## src/rtl/maxpool_1d_stream_if.sv

```systemverilog
// Stream bundle around the pooling stage: input samples from the conv engine
// and pooled results to the next layer, each with a valid/ready handshake.
interface maxpool_1d_stream_if #(
  parameter int W = 16
);
  logic signed [W-1:0] x_data;
  logic                x_valid;
  logic                x_ready;
  logic signed [W-1:0] y_data;
  logic                y_valid;
  logic                y_ready;
  logic                y_last;

  // slave is the pooling block; master is whatever surrounds it
  modport slave (
    input  x_data, x_valid, y_ready,
    output x_ready, y_data, y_valid, y_last
  );

  modport master (
    output x_data, x_valid, y_ready,
    input  x_ready, y_data, y_valid, y_last
  );
endinterface

```

## src/rtl/maxpool_1d_stream.sv

```systemverilog
// Streaming 1-D max pooling: reduces each non-overlapping window of P signed
// samples to its maximum, N samples per frame, last value of a frame tagged.
module maxpool_1d_stream #(
  parameter int N = 23,
  parameter int P = 2,
  parameter int W = 16
) (
  input  logic                 clk,
  input  logic                 reset,
  maxpool_1d_stream_if.slave   bus
);

  localparam int WC_W = (P > 1) ? $clog2(P) : 1;
  localparam int FC_W = (N > 1) ? $clog2(N) : 1;
  localparam logic [WC_W-1:0] WIN_LAST = WC_W'(P - 1);
  localparam logic [FC_W-1:0] FRM_LAST = FC_W'(N - 1);

  logic [WC_W-1:0]     win_cnt_q, win_cnt_d;
  logic [FC_W-1:0]     frm_cnt_q, frm_cnt_d;
  logic signed [W-1:0] cur_max_q, cur_max_d;
  logic signed [W-1:0] y_data_q,  y_data_d;
  logic                y_valid_q, y_valid_d;
  logic                y_last_q,  y_last_d;

  logic                closing;
  logic                frm_end;
  logic                x_ready;
  logic                accept;
  logic signed [W-1:0] win_max;

  // NOTE: every signal assigned here gets a default first, so no path can
  // leave one unassigned and infer a latch.
  always_comb begin
    frm_end = (frm_cnt_q == FRM_LAST);
    closing = (win_cnt_q == WIN_LAST) | frm_end;
    // Only the closing sample needs room in the output register.
    x_ready = ~closing | ~y_valid_q | bus.y_ready;
    accept  = bus.x_valid & x_ready;

    if (win_cnt_q == '0) win_max = bus.x_data;
    else                 win_max = (bus.x_data > cur_max_q) ? bus.x_data : cur_max_q;

    win_cnt_d = win_cnt_q;
    frm_cnt_d = frm_cnt_q;
    cur_max_d = cur_max_q;
    y_data_d  = y_data_q;
    y_valid_d = y_valid_q;
    y_last_d  = y_last_q;

    if (y_valid_q & bus.y_ready) y_valid_d = 1'b0;

    if (accept) begin
      if (closing) begin
        y_data_d  = win_max;
        y_valid_d = 1'b1;
        y_last_d  = frm_end;
        win_cnt_d = '0;
        frm_cnt_d = frm_end ? '0 : frm_cnt_q + 1'b1;
      end else begin
        cur_max_d = win_max;
        win_cnt_d = win_cnt_q + 1'b1;
        frm_cnt_d = frm_cnt_q + 1'b1;
      end
    end
  end

  // NOTE: state updates use non-blocking assignments so every flop samples
  // the pre-edge values computed above; reset is synchronous here.
  always_ff @(posedge clk) begin
    if (reset) begin
      win_cnt_q <= '0;
      frm_cnt_q <= '0;
      cur_max_q <= '0;
      y_data_q  <= '0;
      y_valid_q <= 1'b0;
      y_last_q  <= 1'b0;
    end else begin
      win_cnt_q <= win_cnt_d;
      frm_cnt_q <= frm_cnt_d;
      cur_max_q <= cur_max_d;
      y_data_q  <= y_data_d;
      y_valid_q <= y_valid_d;
      y_last_q  <= y_last_d;
    end
  end

  assign bus.x_ready = x_ready;
  assign bus.y_data  = y_data_q;
  assign bus.y_valid = y_valid_q;
  assign bus.y_last  = y_last_q;

endmodule
```

## src/flat_wrapper.sv

```systemverilog
// flat-port wrapper written by rule: the top's interface ports become plain ports
module maxpool_1d_stream_flat 
#(
  parameter int N = 23,
  parameter int P = 2,
  parameter int W = 16
)
  (clk, reset, bus_x_data, bus_x_valid, bus_y_ready, bus_x_ready, bus_y_data, bus_y_valid, bus_y_last);
  maxpool_1d_stream_if #(.W(W)) bus_i ();
  input  logic clk;
  input  logic reset;
  input wire logic [$bits(bus_i.x_data)-1:0] bus_x_data;
  input wire logic [$bits(bus_i.x_valid)-1:0] bus_x_valid;
  input wire logic [$bits(bus_i.y_ready)-1:0] bus_y_ready;
  output wire logic [$bits(bus_i.x_ready)-1:0] bus_x_ready;
  output wire logic [$bits(bus_i.y_data)-1:0] bus_y_data;
  output wire logic [$bits(bus_i.y_valid)-1:0] bus_y_valid;
  output wire logic [$bits(bus_i.y_last)-1:0] bus_y_last;
  assign bus_i.x_data = bus_x_data;
  assign bus_i.x_valid = bus_x_valid;
  assign bus_i.y_ready = bus_y_ready;
  assign bus_x_ready = bus_i.x_ready;
  assign bus_y_data = bus_i.y_data;
  assign bus_y_valid = bus_i.y_valid;
  assign bus_y_last = bus_i.y_last;
  maxpool_1d_stream #(.N(N), .P(P), .W(W)) u_core (.clk(clk), .reset(reset), .bus(bus_i));
endmodule
```

## config.mk

```make
export PLATFORM = ihp-sg13g2
export DESIGN_NAME = maxpool_1d_stream_flat
export DESIGN_NICKNAME = d
export VERILOG_FILES = /design/src/rtl/maxpool_1d_stream_if.sv /design/src/rtl/maxpool_1d_stream.sv /design/src/flat_wrapper.sv
export SDC_FILE = /design/constraint.sdc
export NUM_CORES = 1
export LEC_CHECK = 0
export BUFFER_PORTS_ARGS = -buffer_cell sg13g2_buf_4
export CAP_MARGIN = 20
export CORE_MARGIN = 25
export CORE_UTILIZATION = 45
export DETAILED_ROUTE_END_ITERATION = 6
export PLACE_DENSITY = 0.66
export SLEW_MARGIN = 5
export SYNTH_ARGS = -nofsm -noshare
export SYNTH_HDL_FRONTEND = slang
export SYNTH_SLANG_ARGS = --single-unit
```

## constraint.sdc

```tcl
create_clock -name clk -period 3.67 [get_ports clk]
set_clock_uncertainty 0.2 [all_clocks]
set_input_delay 0.734 -clock clk [delete_from_list [all_inputs] [get_ports clk]]
set_output_delay 0.734 -clock clk [all_outputs]
set_load 0.02 [all_outputs]
```

## ihp-sg13g2_excerpts/config.mk

```make
# Excerpt of ihp-sg13g2/config.mk
# The design's config.mk overrides what is set with ?=.
export DONT_USE_CELLS += \
sg13g2_lgcp_1 \
sg13g2_sighold \
sg13g2_slgcp_1 \
sg13g2_dfrbp_2
export MIN_ROUTING_LAYER    ?= Metal2
export MAX_ROUTING_LAYER    ?= Metal5
```

## ihp-sg13g2_excerpts/tech.lef

```lef
# Excerpt of ihp-sg13g2/lef/sg13g2_tech.lef
LAYER Metal2
  TYPE ROUTING ;
  DIRECTION VERTICAL ;
  PITCH 0.48 ;
  WIDTH 0.20 ;
END Metal2
LAYER Metal3
  TYPE ROUTING ;
  DIRECTION HORIZONTAL ;
  PITCH 0.42 ;
  WIDTH 0.20 ;
END Metal3
LAYER Metal4
  TYPE ROUTING ;
  DIRECTION VERTICAL ;
  PITCH 0.48 ;
  WIDTH 0.20 ;
END Metal4
LAYER Metal5
  TYPE ROUTING ;
  DIRECTION HORIZONTAL ;
  PITCH 0.42 ;
  WIDTH 0.20 ;
END Metal5
# Excerpt of ihp-sg13g2/lef/sg13g2_stdcell.lef
SITE CoreSite
  CLASS CORE ;
  SIZE 0.48 BY 3.78 ;
END CoreSite
```

## ihp-sg13g2_excerpts/setRC.tcl

```tcl
# Excerpt of ihp-sg13g2/setRC.tcl
# kohm/um and pF/um, for estimates until the routed wires are extracted.
set_layer_rc -layer Metal2 -resistance 2.53519E-03 -capacitance 1.69121E-04
set_layer_rc -layer Metal3 -resistance 1.54329E-03 -capacitance 1.82832E-04
set_layer_rc -layer Metal4 -resistance 6.31424E-04 -capacitance 1.66454E-04
set_layer_rc -layer Metal5 -resistance 6.84051E-04 -capacitance 8.57431E-05
set_wire_rc -signal -resistance 2.07259E-03 -capacitance 1.73072E-04
set_wire_rc -clock -resistance 2.48603E-03 -capacitance 1.44812E-04
```

## ihp-sg13g2_excerpts/cells.lib

```liberty
/* Parts of the Liberty data used for synthesis and timing (excerpt, values as in the source).
   Cells: for some kinds of gate, the type with the most total area after synthesis of run 1. It
   also covers part of the worst setup path after layout of run 1. Some of that path's arcs have
   their delay table, with only the index points near the path's slews and loads. Where several
   tables fit an arc's edges, the slowest sets its delay; tables that set no delay on this path are
   left out. Other cells, attributes and tables are omitted. */
/* ihp-sg13g2/lib/sg13g2_stdcell_typ_1p20V_25C.lib */
library (sg13g2_stdcell_typ_1p20V_25C) {
  delay_model : table_lookup;
  capacitive_load_unit (1,pf);
  leakage_power_unit : "1pW";
  time_unit : "1ns";
  voltage_unit : "1V";
  nom_temperature : 25;
  nom_voltage : 1.2;
  operating_conditions (sg13g2_stdcell_typ_1p20V_25C) {
    process : 1;
    temperature : 25;
    voltage : 1.2;
  }
  lu_table_template (TIMING_DELAY_7x7ds1) {
    variable_1 : input_net_transition;
    variable_2 : total_output_net_capacitance;
  }
  cell (sg13g2_a21o_1) {
    area : 12.7008;
    pin (X) {
      direction : "output";
      function : "((A1*A2)+B1)";
      timing () {
        related_pin : "A2";
        timing_sense : positive_unate;
        timing_type : combinational;
        when : "!B1";
        cell_fall (TIMING_DELAY_7x7ds1) {
          index_1 ("0.0186, 0.0966");
          index_2 ("0.001, 0.0234");
          values ( \
            "0.100553, 0.165033", \
            "0.131804, 0.196942" \
          );
        }
      }
    }
    pin (A1) {
      direction : "input";
      capacitance : 0.00271758;
      rise_capacitance : 0.00270998;
      fall_capacitance : 0.00272519;
    }
    pin (A2) {
      direction : "input";
      capacitance : 0.00280734;
      rise_capacitance : 0.00285139;
      fall_capacitance : 0.00276328;
    }
    pin (B1) {
      direction : "input";
      capacitance : 0.00263163;
      rise_capacitance : 0.00269596;
      fall_capacitance : 0.00256731;
    }
  }
  cell (sg13g2_a221oi_1) {
    area : 14.5152;
    cell_leakage_power : 157.856;
    pin (Y) {
      direction : "output";
      function : "!((A1*A2)+(B1*B2)+C1)";
    }
    pin (A1) {
      direction : "input";
      capacitance : 0.00296655;
      rise_capacitance : 0.00294125;
      fall_capacitance : 0.00299185;
    }
    pin (A2) {
      direction : "input";
      capacitance : 0.00300247;
      rise_capacitance : 0.00305076;
      fall_capacitance : 0.00295419;
    }
    pin (B1) {
      direction : "input";
      capacitance : 0.00292453;
      rise_capacitance : 0.00291621;
      fall_capacitance : 0.00293285;
    }
    pin (B2) {
      direction : "input";
      capacitance : 0.00302059;
      rise_capacitance : 0.00308525;
      fall_capacitance : 0.00295594;
    }
    pin (C1) {
      direction : "input";
      capacitance : 0.0028559;
      rise_capacitance : 0.00293337;
      fall_capacitance : 0.00277843;
    }
  }
  cell (sg13g2_and4_1) {
    area : 14.5152;
    pin (X) {
      direction : "output";
      function : "(A*B*C*D)";
      timing () {
        related_pin : "D";
        timing_sense : positive_unate;
        timing_type : combinational;
        cell_rise (TIMING_DELAY_7x7ds1) {
          index_1 ("0.174, 0.3294");
          index_2 ("0.001, 0.0234");
          values ( \
            "0.188147, 0.272422", \
            "0.219707, 0.306693" \
          );
        }
      }
    }
    pin (A) {
      direction : "input";
      capacitance : 0.00236977;
      rise_capacitance : 0.0023564;
      fall_capacitance : 0.00238314;
    }
    pin (B) {
      direction : "input";
      capacitance : 0.00249579;
      rise_capacitance : 0.00253026;
      fall_capacitance : 0.00246131;
    }
    pin (C) {
      direction : "input";
      capacitance : 0.00249119;
      rise_capacitance : 0.00253497;
      fall_capacitance : 0.00244741;
    }
    pin (D) {
      direction : "input";
      capacitance : 0.00249915;
      rise_capacitance : 0.00255237;
      fall_capacitance : 0.00244592;
    }
  }
  cell (sg13g2_buf_1) {
    area : 7.2576;
    pin (X) {
      direction : "output";
      function : "A";
      timing () {
        related_pin : "A";
        timing_sense : positive_unate;
        timing_type : combinational;
        cell_fall (TIMING_DELAY_7x7ds1) {
          index_1 ("0.0186, 0.0966, 0.174");
          index_2 ("0.001, 0.0234, 0.039");
          values ( \
            "0.0526983, 0.107891, 0.142774", \
            "0.0854813, 0.142136, 0.177085", \
            "0.105421, 0.163464, 0.198522" \
          );
        }
      }
    }
    pin (A) {
      direction : "input";
      capacitance : 0.00226339;
      rise_capacitance : 0.00229273;
      fall_capacitance : 0.00223405;
    }
  }
  cell (sg13g2_dfrbpq_1) {
    area : 48.9888;
    cell_leakage_power : 510.516;
    pin (Q) {
      direction : "output";
      function : "IQ";
    }
    pin (CLK) {
      direction : "input";
      capacitance : 0.00276968;
      rise_capacitance : 0.00296935;
      fall_capacitance : 0.00253673;
    }
    pin (D) {
      direction : "input";
      capacitance : 0.00141962;
      rise_capacitance : 0.00140953;
      fall_capacitance : 0.00142972;
    }
    pin (RESET_B) {
      direction : "input";
      capacitance : 0.00508666;
      rise_capacitance : 0.00509659;
      fall_capacitance : 0.00507838;
    }
    ff (IQ,IQN) {
      clear : "RESET_B'";
      clocked_on : "CLK";
      next_state : "D";
    }
  }
  cell (sg13g2_nand2_1) {
    area : 7.2576;
    cell_leakage_power : 81.2456;
    pin (Y) {
      direction : "output";
      function : "!(A*B)";
    }
    pin (A) {
      direction : "input";
      capacitance : 0.00288593;
      rise_capacitance : 0.00292764;
      fall_capacitance : 0.00284422;
    }
    pin (B) {
      direction : "input";
      capacitance : 0.00297812;
      rise_capacitance : 0.00309603;
      fall_capacitance : 0.0028602;
    }
  }
  cell (sg13g2_nor4_1) {
    area : 10.8864;
    pin (Y) {
      direction : "output";
      function : "!(A+B+C+D)";
      timing () {
        related_pin : "C";
        timing_sense : negative_unate;
        timing_type : combinational;
        cell_rise (TIMING_DELAY_7x7ds1) {
          index_1 ("0.0186, 0.0966, 0.174");
          index_2 ("0.001, 0.0234, 0.039");
          values ( \
            "0.0976314, 0.364548, 0.54786", \
            "0.121566, 0.390387, 0.574334", \
            "0.138547, 0.414868, 0.598958" \
          );
        }
      }
    }
    pin (A) {
      direction : "input";
      capacitance : 0.00298675;
      rise_capacitance : 0.0029524;
      fall_capacitance : 0.00302109;
    }
    pin (B) {
      direction : "input";
      capacitance : 0.003003;
      rise_capacitance : 0.00299387;
      fall_capacitance : 0.00301212;
    }
    pin (C) {
      direction : "input";
      capacitance : 0.00297233;
      rise_capacitance : 0.00298617;
      fall_capacitance : 0.00295848;
    }
    pin (D) {
      direction : "input";
      capacitance : 0.00283259;
      rise_capacitance : 0.00292446;
      fall_capacitance : 0.00274073;
    }
  }
  cell (sg13g2_or3_1) {
    area : 12.7008;
    cell_leakage_power : 121.923;
    pin (X) {
      direction : "output";
      function : "(A+B+C)";
    }
    pin (A) {
      direction : "input";
      capacitance : 0.00259423;
      rise_capacitance : 0.00260481;
      fall_capacitance : 0.00258366;
    }
    pin (B) {
      direction : "input";
      capacitance : 0.00252763;
      rise_capacitance : 0.00256438;
      fall_capacitance : 0.00249088;
    }
    pin (C) {
      direction : "input";
      capacitance : 0.00240308;
      rise_capacitance : 0.00249939;
      fall_capacitance : 0.00230678;
    }
  }
  cell (sg13g2_xor2_1) {
    area : 14.5152;
    pin (X) {
      direction : "output";
      function : "(A^B)";
      timing () {
        related_pin : "B";
        timing_sense : positive_unate;
        timing_type : combinational;
        when : "!A";
        cell_fall (TIMING_DELAY_7x7ds1) {
          index_1 ("0.0186, 0.0966");
          index_2 ("0.001, 0.0234");
          values ( \
            "0.0809645, 0.141876", \
            "0.112178, 0.174534" \
          );
        }
      }
    }
    pin (A) {
      direction : "input";
      capacitance : 0.00574527;
      rise_capacitance : 0.00581365;
      fall_capacitance : 0.00567688;
    }
    pin (B) {
      direction : "input";
      capacitance : 0.00513561;
      rise_capacitance : 0.00521677;
      fall_capacitance : 0.00505445;
    }
  }
}
```

# --- Cells and area after synthesis of run 1, for the excerpt's cell types ---
synth_cell_usage:
  columns: ["cell_type", "count", "total_area_um2"]
  rows:
  - ["dfrbpq_1", 40, 1959.6]
  - ["a221oi_1", 18, 261.3]
  - ["nand2_1", 36, 261.3]
  - ["or3_1", 15, 190.5]
  - ["xor2_1", 9, 130.6]
  - ["buf_1", 11, 79.8]
  - ["and4_1", 2, 29.0]
  - ["a21o_1", 2, 25.4]
  - ["nor4_1", 2, 21.8]
  - ["types not in the excerpt (20)", 163, 1400.6]
  - ["all cells", 298, 4359.9]

# --- Slew, load and delay along the final worst setup path of run 1 ---
# With extracted wires. A load is pins plus wire; the timer also models wire resistance, so a delay can differ from the table's value at that load.
layout_path_start:
  path_type: "input to register"
  input_arrival_ns: 0.7340
layout_arcs:
  columns: ["cell_type", "arc", "edge_in_out", "input_wire_delay_ns", "input_transition_ns", "fanout", "load_cap_pF", "arc_delay_ns"]
  rows:
  - ["buf_4", "A -> X", "fall -> fall", 0.0001, 0.0001, 6, 0.0252, 0.0702]
  - ["xor2_1", "B -> X", "fall -> fall", 0.0003, 0.0323, 1, 0.0042, 0.0952]
  - ["nor4_1", "C -> Y", "fall -> rise", 0.0000, 0.0523, 1, 0.0072, 0.1819]
  - ["and4_1", "D -> X", "rise -> rise", 0.0001, 0.1770, 2, 0.0074, 0.2130]
  - ["nand3_1", "C -> Y", "rise -> fall", 0.0001, 0.0580, 1, 0.0035, 0.0857]
  - ["a21o_1", "A2 -> X", "fall -> fall", 0.0000, 0.0573, 2, 0.0114, 0.1460]
  - ["and3_1", "B -> X", "fall -> fall", 0.0001, 0.0509, 3, 0.0148, 0.1166]
  - ["buf_1", "A -> X", "fall -> fall", 0.0001, 0.0565, 7, 0.0315, 0.1422]
  - ["buf_1", "A -> X", "fall -> fall", 0.0005, 0.1033, 7, 0.0348, 0.1689]
  - ["a221oi_1", "A2 -> Y", "fall -> rise", 0.0009, 0.1135, 1, 0.0031, 0.1723]
layout_path_end:
  arrival_time_ns: 2.1281
  required_time_ns: 3.5538
  slack_ns: 1.4257

==> reports/results.tsv, run 1 <==
stage	metric	value	unit
yosys	Yosys top cell area share	44.94	%
timing	max-fanout violation count	0	
die	Starting Density	47.12	%
power	Sw Ratio	18.82	%
setup_path	Critical Path Start Type	input pin	
yosys	largest cells by area after synthesis	dfrbpq_1 (45%), a221oi_1 (6.0%), nand2_1 (6.0%)	
power	Leakage	261.4	nW
die	Core Box Area	9253	um2
setup_path	CP endpoint kind	flop	
yosys	YS warnings	1	
setup_path	crit path launch	bus_x_data[1]	
clock_tree	clk sinks	40	
placement	Place WS	1.179	ns
clock_tree	Root Buffer	buf_4	
cells_and_area	Final nets	410	
timing	FMAX	0.4456	GHz
power	Tot Pwr	0.9348	mW
setup_path	worst-path fanout max	7	
hold_path	Worst Hold Class	reg2reg	
yosys	Synth Cell Area	4360	um2
yosys	synthesized area per cell	14.63	um2
global_routing	initial antenna violation count	0	
die	FP Rows	25	
clock_tree	worst skew pair latency	0.23	ns
global_routing	total track usage	5.663	%
placement	Inst Count DP	379	
route	DR vias	2180	
cells_and_area	n_diodes	0	
yosys	synthesized instance count	298	
setup_path	critical path type	in2reg	
clock_tree	Hold Buf Count CTS	0	
global_routing	first-pass GRT wire length	13.93	mm
timing	final worst slack	1.426	ns
clock_tree	CTS Buf Count	9	
cells_and_area	highest-count cells in the layout ignoring fill and taps	buf_4 (47), dfrbpq_1 (40), tiehi (40)	
route	via/cell ratio	5.619	
power	Sequential Power Share	67.4	%
timing	Least-Margin Pin Slew	0.3890	ns
setup_path	r2r endpoint	u_core.bus.y_data[2]	
timing	Setup-failing EPs final	0	
power	power density over cell area	175.5	nW/um2
power	peak supply drop	1.998	mV
yosys	area leader, netlist	dfrbpq_1	
route	# DRC	0	
yosys	Seq cells post-synth	40	
power	Comb power frac	12.4	%
setup_path	crit path capture	u_core.bus.y_data[2]	
clock_tree	clock slew seen by the registers of the worst setup and hold paths	0.04	ns
setup_path	crit path DAT	2.13	ns
status	status	complete, no violations	
cells_and_area	Finished Cell Area	5327	um2
power	internal power	0.7586	mW
global_routing	grt total ovfl	0	
clock_tree	setup bufs post-CTS	0	
cells_and_area	share of cells above drive strength 1	12.89	%
die	Well Taps	0	
cells_and_area	FILL cells	553	
die	Ports	39	
yosys	Synth cell types	29	
power	Psw	0.1760	mW
global_routing	largest net degree at the start of global routing	9	
setup_path	setup slack, reg-to-reg	1.77	ns
setup_path	Crit path required time	3.55	ns
die	die width	148.4	um
timing	min Tclk post-route	2.244	ns
route	First-pass DRT Iterations	4	
timing	headroom to the max-slew limit	84.49	%
die	die area	22030	um2
setup_path	worst r2r src	u_core.cur_max_q[1]	
route	DRT Wirelength	8.576	mm
yosys	Most used DFF post-synth	dfrbpq_1	
placement	DP Area	5196	um2
timing	RSZ-0062 raised after global routing	false	
route	ANT nets after route	0	
cells_and_area	Finished Layout Cells	388	
global_routing	vias in the first global route	2233	
power	part of the power in the clock network	20.2	%
timing	Sum Neg Setup Slack	0	ns
die	Chip Height	148.4	um
clock_tree	CTS tree	built	
timing	final period utilization	61.15	%
clock_tree	Clock Path Buffers	2	
setup_path	reg2reg path depth	9	
clock_tree	CTS resizes	0	
cells_and_area	P&R area growth vs syn	22.18	%
job	MaxCap Viol Count	0	
placement	RePlAce Congestion	0.4897	
route	WL per Instance	22.10	um
placement	post-DP HPWL	6.818	mm
timing	Fin. Hold Viols	0	
clock_tree	CTS H-tree lvls	3	
timing	Slew Viols, Final	0	
placement	PortBufs	38	
yosys	sequential fraction of the synthesis area	44.94	%
cells_and_area	most common cell after layout, fill and taps aside	buf_4	
route	Detailed Route Iter0 Violations	98	
[cell type report]
class / instances / area (um2) / share of cell area [%]
sequential: 40 / 1960 / 36.78
tie: 40 / 290.3 / 5.450
inverter: 34 / 185.1 / 3.474
clock buffer: 9 / 130.6 / 2.452
timing repair buffer: 57 / 689.5 / 12.94
multi-input combinational: 208 / 2072 / 38.90
[flip-flops by register name, summed over array words and instances, names as in the netlist]
name / flops
u_core.frm_cnt_q: 5
u_core.bus.y_last: 1
u_core.bus.y_data: 16
u_core.cur_max_q: 16
u_core.bus.y_valid: 1
u_core.win_cnt_q: 1
[Yosys cell counts (2+ instances only)]
cell,count
nor2_1,21
nand2b_1,12
nand2_1,36
and4_1,2
o21ai_1,10
nor2b_1,11
a221oi_1,18
nand4_1,3
xnor2_1,5
dfrbpq_1,40
a21o_1,2
buf_1,11
or3_1,15
and3_1,2
inv_1,34
nand3_1,3
buf_2,2
a22oi_1,2
xor2_1,9
nor3_1,17
a21oi_1,26
and2_1,9
nor4_1,2
[per-layer routing]
metal	wire length, um	vias up	track usage [%]
Metal1	-	1180	-
Metal2	4361	965	13.88
Metal3	4016	35	9.152
Metal4	199	0	0.1677
Metal5	0	-	0
[metrics by stage]
stage | util [%] | hold slack [ns]
final | 57.57 | 0.1135
after global routing | 57.57 | 0.1403
after CTS | 57.57 | 0.1171
after detailed placement | 56.16 | 0.1049
after global placement | 56.16 | 0.1026
after floorplan | - | 0.08782
[worst min-delay path by stage]
stage | start | endpoint | slack (ns) | cells after the start
final | u_core.bus.y_data[15] | u_core.bus.y_data[15] | 0.11 | 2
after CTS | u_core.bus.y_data[15] | u_core.bus.y_data[15] | 0.12 | 2
after floorplan | u_core.cur_max_q[4] | u_core.cur_max_q[4] | 0.09 | 2
after global routing | u_core.bus.y_data[15] | u_core.bus.y_data[15] | 0.14 | 2
after detailed placement | u_core.bus.y_data[15] | u_core.bus.y_data[15] | 0.10 | 2
after global placement | u_core.cur_max_q[4] | u_core.cur_max_q[4] | 0.10 | 2
[worst max-delay path: stages]
cell and delay (ns):
buf_4 0.07, xor2_1 0.10, nor4_1 0.18, and4_1 0.21, nand3_1 0.09, a21o_1 0.15
and3_1 0.12, buf_1 0.14, buf_1 0.17, a221oi_1 0.17
[power groups by stage]
| stage | combinational [mW] | sequential (mW) | clock [mW] |
|---|---|---|---|
| after floorplan | 0.0652 | 0.639 | 0 |
| after global placement | 0.115 | 0.637 | 0 |
| after detailed placement | 0.116 | 0.638 | 0 |
| after CTS | 0.116 | 0.630 | 0.195 |
| after global routing | 0.130 | 0.632 | 0.213 |
| final | 0.116 | 0.630 | 0.189 |
[cell families (layout without fill, tap and decap cells)]
| logic type | count (synthesis) | in the layout | synth area share [%] |
|---|---|---|---|
| buffers and inverters | 49 | 100 | 7.366 |
| DFF | 40 | 40 | 44.94 |
| AOI/OAI and AO/OA | 59 | 59 | 14.90 |
| xor gates and xnor gates | 14 | 14 | 4.661 |
| and+or+nand+nor | 135 | 135 | 27.97 |
| other | 1 | 40 | 0.1665 |
Note: power is estimated with default switching activity, not from simulation.
==> run 2: changes to the inputs <==
==> constraint.sdc (replaced) <==
create_clock -name clk -period 2.2 [get_ports clk]
set_clock_uncertainty 0.2 [all_clocks]
set_input_delay 0.44 -clock clk [delete_from_list [all_inputs] [get_ports clk]]
set_output_delay 0.44 -clock clk [all_outputs]
set_load 0.02 [all_outputs]
==> run 2 against run 1 <==
  * Global-route usage is 0.12 points higher
  * Flip-flop and latch count stayed put
  * Setup slack worse by 1.1 ns
  * Utilization is 0.16 points higher
  * First-iteration DRC count is 50% higher
  * Non-clock buffer count is 2 higher
  * Routed wire length is 0.57% higher
  * Critical path depth is 1 lower
  * Via count is 0.55% higher
  * Sequential power is 67% higher
  * Cell count is 0.52% higher
==> reports/results.tsv, run 2 (synthesis gave the netlist of run 1 again) <==
stage	metric	value	unit	change
status	status	complete, no violations		
global_routing	total track usage	5.782	%	+0.12 points
clock_tree	clock slew seen by the registers of the worst setup and hold paths	0.04	ns	about the same
global_routing	Metal4 usage	0	%	-0.17 points
die	FP Rows	25		unchanged
clock_tree	CTS Buf Count	9		unchanged
global_routing	first-pass GRT wire length	14.40	mm	+3.4%
clock_tree	Root Buffer	buf_4		
timing	Sum Neg Setup Slack	0	ns	unchanged
route	via/cell ratio	5.621		about the same
power	Sequential Power Share	67.5	%	about the same
die	die width	148.4	um	unchanged
power	Tot Pwr	1.558	mW	+67%
die	die area	22030	um2	unchanged
setup_path	max incr delay on CP	0.22	ns	about the same
die	Chip Height	148.4	um	unchanged
placement	PortBufs	38		unchanged
route	Detailed Route Iter0 Violations	147		+50%
global_routing	GR Layer Usage Metal3	9.506	%	+0.35 points
cells_and_area	multi-input logic area	2072	um2	unchanged
clock_tree	worst skew pair latency	0.23	ns	about the same
clock_tree	CTS tree	built		
clock_tree	Clock Path Buffers	2		unchanged
timing	RSZ-0062 raised after global routing	false		
timing	final period utilization	83.47	%	
power	Psw	0.2915	mW	+66%
timing	Fin. Hold Viols	0		unchanged
cells_and_area	FILL cells	541		-2.2%
cells_and_area	P&R area growth vs syn	22.51	%	
timing	Setup-failing EPs final	0		unchanged
clock_tree	setup bufs post-CTS	0		unchanged
global_routing	initial antenna violation count	0		unchanged
cells_and_area	Register Area	1960	um2	unchanged
global_routing	largest net degree at the start of global routing	9		unchanged
cells_and_area	n_diodes	0		unchanged
power	power density over cell area	291.6	nW/um2	+66%
setup_path	worst r2r src	u_core.cur_max_q[1]		
power	internal power	1.266	mW	+67%
cells_and_area	Final nets	412		+0.49%
route	WL per Instance	22.12	um	about the same
power	Comb power frac	12.5	%	about the same
global_routing	Metal2 Use GR	14.13	%	+0.25 points
clock_tree	CTS resizes	0		unchanged
hold_path	Hold Crit Depth	2		unchanged
setup_path	crit-path cells	buf_4 -> xor2_1 -> nor4_1 -> and4_1 -> nand3_1 -> a21o_1 -> and3_1 -> buf_1 -> a221oi_1		
global_routing	vias in the first global route	2325		+4.1%
timing	Final Hold Slack	0.1121	ns	-0.001414 ns
hold_path	Hold Path End	u_core.bus.y_data[15]		
hold_path	HP Start	u_core.bus.y_data[15]		
power	peak supply drop	2.634	mV	+32%
cells_and_area	share of cells above drive strength 1	12.82	%	-0.066 points
setup_path	Crit-path slowest cell	and4_1		
route	DRT Wirelength	8.625	mm	+0.57%
die	Ports	39		unchanged
placement	post-DP HPWL	6.962	mm	+2.1%
timing	min Tclk post-route	1.836	ns	
timing	headroom to the max-slew limit	87.78	%	+3.3 points
setup_path	r2r endpoint	u_core.bus.y_data[8]		
timing	FMAX	0.5446	GHz	
job	MaxCap Viol Count	0		unchanged
timing	Slew Viols, Final	0		unchanged
die	Core Box Area	9253	um2	unchanged
global_routing	grt total ovfl	0		unchanged
clock_tree	Hold Buf Count CTS	0		unchanged
die	Starting Density	47.12	%	unchanged
setup_path	setup slack, reg-to-reg	0.41	ns	-1.36 ns
placement	RePlAce Congestion	0.4918		+0.43%
cells_and_area	highest-count cells in the layout ignoring fill and taps	buf_4 (47), dfrbpq_1 (40), tiehi (40)		
die	Well Taps	0		unchanged
setup_path	CP endpoint kind	flop		
route	First-pass DRT Iterations	4		unchanged
setup_path	worst-path fanout max	6		-1
hold_path	Worst Hold Class	reg2reg		
power	Leakage	262.8	nW	+0.54%
clock_tree	CTS H-tree lvls	3		unchanged
route	# DRC	0		unchanged
setup_path	reg2reg path depth	8		-1
power	part of the power in the clock network	20.0	%	-0.2 points
timing	Least-Margin Pin Slew	0.3063	ns	-0.08268 ns
setup_path	Critical Path Start Type	input pin		
setup_path	Crit path required time	2.07	ns	-1.48 ns
placement	Place WS	0.1188	ns	-1.061 ns
timing	final worst slack	0.3636	ns	-1.062 ns
global_routing	Top Usage Layer GRT	Metal2		
timing	max-fanout violation count	0		unchanged
setup_path	critical path type	in2reg		
clock_tree	clk sinks	40		unchanged
setup_path	crit path DAT	1.71	ns	-0.42 ns
route	ANT nets after route	0		unchanged
cells_and_area	final core utilization	57.73	%	+0.16 points
setup_path	Buf/Inv on CP	2		-1
power	Sw Ratio	18.71	%	-0.11 points
route	DR vias	2192		+0.55%
cells_and_area	most common cell after layout, fill and taps aside	buf_4		
setup_path	family with the most delay on the worst path	simple AND/OR/NAND/NOR gates		
## run 2: worst register-to-register path, stage by stage, from the launching register on
cell and delay (ns):
dfrbpq_1 0.21, xor2_1 0.12, nor4_1 0.18, and4_1 0.22
nand3_1 0.09, a21o_1 0.14, and3_1 0.13, buf_1 0.14
a221oi_1 0.20
## run 2: layer usage
layer	wire, um	vias up
Metal3	4039	22
Metal2	4491	983
Metal5	0	-
Metal1	-	1187
Metal4	94	0
## run 2: worst max-delay path by stage
stage / start / end / slack, ns / cells after the start
2_1_floorplan: bus_x_data[13] / u_core.bus.y_data[10] / 0.43 / 9
3_3_place_gp: bus_x_data[1] / u_core.bus.y_data[8] / 0.14 / 9
3_5_place_dp: bus_x_data[14] / u_core.bus.y_data[8] / 0.12 / 9
4_1_cts: bus_x_data[14] / u_core.bus.y_data[8] / 0.36 / 9
5_1_grt: bus_x_data[14] / u_core.bus.y_data[8] / 0.24 / 9
6_report: bus_x_data[1] / u_core.bus.y_data[8] / 0.36 / 9
## run 2: layout make-up
cell class / instances / area share (%)
tie cells: 40 / 5.435
multi-input cells: 208 / 38.79
repair buffers: 59 / 13.18
clock buffers: 9 / 2.446
inverters: 34 / 3.465
flip-flops and latches: 40 / 36.68
## run 2: power groups by stage
stage	registers [mW]	logic [mW]	clock network (mW)
after floorplan	1.07	0.109	0
after global placement	1.06	0.193	0
after detailed placement	1.06	0.194	0
after CTS	1.05	0.195	0.324
after global routing	1.05	0.219	0.356
final	1.05	0.194	0.312
## run 2: metrics by stage
stage | cell area (um2) | std cells
global route | 5342 | 390
floorplan | 4643 | 337
CTS | 5342 | 390
finish | 5342 | 390
global placement | 5211 | 381
detailed placement | 5211 | 381
==> run 3: changes to the inputs <==
--- a/config.mk
+++ b/config.mk
@@ -10,7 +10,7 @@
 export CORE_MARGIN = 25
 export CORE_UTILIZATION = 45
 export DETAILED_ROUTE_END_ITERATION = 6
-export PLACE_DENSITY = 0.66
+export PLACE_DENSITY = 0.69
 export SLEW_MARGIN = 5
 export SYNTH_ARGS = -nofsm -noshare
 export SYNTH_HDL_FRONTEND = slang
==> constraint.sdc (replaced) <==
create_clock -name clk -period 1.64 [get_ports clk]
set_clock_uncertainty 0.2 [all_clocks]
set_input_delay 0.328 -clock clk [delete_from_list [all_inputs] [get_ports clk]]
set_output_delay 0.328 -clock clk [all_outputs]
set_load 0.02 [all_outputs]
==> run 3 against run 2 <==
  * Cell count increased by 9.7%
  * Non-clock buffer count rose by 38
  * First-iteration DRC count up 25%
  * Combinational power rose by 51%
  * Routed wire length up 8.9%
  * Via count increased by 7.9%
  * Setup slack worse by 0.30 ns
  * Critical endpoint is now u_core.bus.y_data[14]
==> reports/results.tsv, run 3 (synthesis gave the netlist of run 1 again) <==
stage	metric	value	unit	change
clock_tree	CTS tree	built		
global_routing	Metal4 usage	0.1048	%	+0.10 points
cells_and_area	most common cell after layout, fill and taps aside	buf_4		
setup_path	max incr delay on CP	0.19	ns	-0.03 ns
timing	headroom to the max-slew limit	92.58	%	+4.8 points
placement	RePlAce Congestion	0.5030		+2.3%
setup_path	critical path type	reg2reg		
job	MaxCap Viol Count	0		unchanged
die	Starting Density	47.12	%	unchanged
global_routing	grt total ovfl	0		unchanged
timing	Slew Viols, Final	0		unchanged
clock_tree	CTS Buf Count	9		unchanged
route	Detailed Route Iter0 Violations	184		+25%
global_routing	Metal2 Use GR	16.14	%	+2.0 points
timing	Final Hold Slack	0.04955	ns	-0.06252 ns
status	status	complete, no violations		
setup_path	worst r2r src	u_core.cur_max_q[14]		
setup_path	Critical Path Start Type	flop		
route	# DRC	0		unchanged
route	Metal3 Routed Length	4.074	mm	+0.87%
clock_tree	clock slew seen by the registers of the worst setup and hold paths	0.05	ns	about the same
global_routing	vias in the first global route	2405		+3.4%
setup_path	crit-path cells	xor2_1 -> nor4_2 -> and3_1 -> nand3_1 -> a21o_1 -> and3_1 -> buf_4 -> a221oi_1		
cells_and_area	n_diodes	0		unchanged
setup_path	Crit-path slowest cell	dfrbpq_2		
die	die area	22030	um2	unchanged
placement	PortBufs	38		unchanged
setup_path	worst-path fanout max	8		+2
route	DR WL Metal4	348	um	+270%
die	Well Taps	0		unchanged
clock_tree	CTS H-tree lvls	3		unchanged
die	Core Box Area	9253	um2	unchanged
setup_path	CP endpoint kind	flop		
timing	min Tclk post-route	1.577	ns	
route	DR vias	2365		+7.9%
setup_path	Buf/Inv on CP	1		-1
clock_tree	clk sinks	40		unchanged
clock_tree	worst skew pair latency	0.23	ns	about the same
cells_and_area	Final nets	450		+9.2%
hold_path	HP Start	reset		
clock_tree	Clock Path Buffers	2		unchanged
timing	FMAX	0.6340	GHz	
setup_path	setup slack, reg-to-reg	0.06	ns	-0.35 ns
timing	Fin. Hold Viols	0		unchanged
die	die width	148.4	um	unchanged
die	Ports	39		unchanged
cells_and_area	Finished Layout Cells	428		+9.7%
global_routing	initial antenna violation count	0		unchanged
cells_and_area	share of cells above drive strength 1	16.12	%	+3.3 points
power	peak supply drop	3.608	mV	+37%
setup_path	Most common cell on crit path	and3_1		
clock_tree	Hold Buf Count CTS	0		unchanged
route	WL per Instance	21.94	um	-0.81%
hold_path	Worst Hold Class	in2reg		
timing	final period utilization	96.18	%	
die	Chip Height	148.4	um	unchanged
placement	post-DP HPWL	7.581	mm	+8.9%
clock_tree	Root Buffer	buf_4		
route	via/cell ratio	5.526		-1.7%
route	ANT nets after route	0		unchanged
global_routing	GR Layer Usage Metal3	9.249	%	-0.26 points
timing	max-fanout violation count	0		unchanged
global_routing	Top Usage Layer GRT	Metal2		
global_routing	largest net degree at the start of global routing	9		unchanged
setup_path	Crit path required time	1.52	ns	-0.55 ns
route	Metal2 WL	4.966	mm	+11%
global_routing	total track usage	6.170	%	+0.39 points
setup_path	family with the most delay on the worst path	simple AND/OR/NAND/NOR gates		
timing	Least-Margin Pin Slew	0.1861	ns	-0.1202 ns
route	First-pass DRT Iterations	4		unchanged
placement	Inst Count DP	418		+9.7%
power	Leakage	249.0	nW	-5.2%
cells_and_area	P&R area growth vs syn	30.75	%	
route	DRT Wirelength	9.389	mm	+8.9%
cells_and_area	highest-count cells in the layout ignoring fill and taps	buf_4 (53), buf_1 (47), tiehi (40)		
setup_path	crit path launch	u_core.cur_max_q[14]		
timing	Setup-failing EPs final	0		unchanged
timing	RSZ-0062 raised after global routing	true		
setup_path	crit path DAT	1.46	ns	-0.25 ns
global_routing	first-pass GRT wire length	15.20	mm	+5.5%
power	power density over cell area	374.9	nW/um2	+29%
die	FP Rows	25		unchanged
cells_and_area	FILL cells	506		-6.5%
==> run 3: cell types whose count changed in the layout (fill, tap and decap cells not counted), sizes merged <==
cell,before,now
buf,68,106
==> run 3: worst paths after layout <==
check | to | depth (start not counted)
hold / removal | u_core.cur_max_q[5] | 2
setup reg to reg | u_core.bus.y_data[14] | 8
hold reg to reg | u_core.bus.y_data[15] | 2
setup / recovery | u_core.bus.y_data[14] | 8
==> run 3: what timing repair did <==
action,CTS,global route
gates resized for setup,0,9
setup buffers,0,1
pin swaps,1,19
endpoints found under the setup margin,2,16
==> run 3: per-layer routing <==
metal,vias up,share of wire (%)
Metal2,1055,53
Metal5,-,0
Metal1,1263,-
Metal3,47,43
Metal4,0,3.7
==> run 3: worst reg2reg max path, stage by stage (launching register included) <==
cell and delay, ns:
dfrbpq_2 0.19, xor2_1 0.12, nor4_2 0.19, and3_1 0.18
nand3_1 0.08, a21o_1 0.14, and3_1 0.09, buf_4 0.10
a221oi_1 0.14
==> run 3: final cells by class <==
type	instances	area [um2]	share of cell area [%]
Timing Repair Buffer	97	1034	18.14
Multi-Input combinational cell	208	2096	36.76
Clock buffer	9	130.6	2.292
Inverter	34	185.1	3.246
Tie cell	40	290.3	5.092
Sequential cell	40	1965	34.47
==> run 3: report_power, final <==
part / switching (mW) / total (mW) / internal (mW)
clock network: 0.233 / 0.435 / 0.202
logic: 0.157 / 0.293 / 0.136
registers: 0.0270 / 1.41 / 1.38
==> run 3: through the flow <==
stage | TNS (ns) | area [um2] | worst slack, ns | util (%) | power [mW]
after floorplan | 0 | 4643 | 0.0004544 | - | 1.576
after global placement | -2.622 | 5530 | -0.1938 | 59.76 | 1.707
after detailed placement | -2.244 | 5530 | -0.1683 | 59.76 | 1.714
after CTS | 0 | 5661 | 0.0008167 | 61.18 | 2.146
after global routing | -0.3114 | 5701 | -0.04082 | 61.61 | 2.232
final | 0 | 5701 | 0.06266 | 61.61 | 2.137
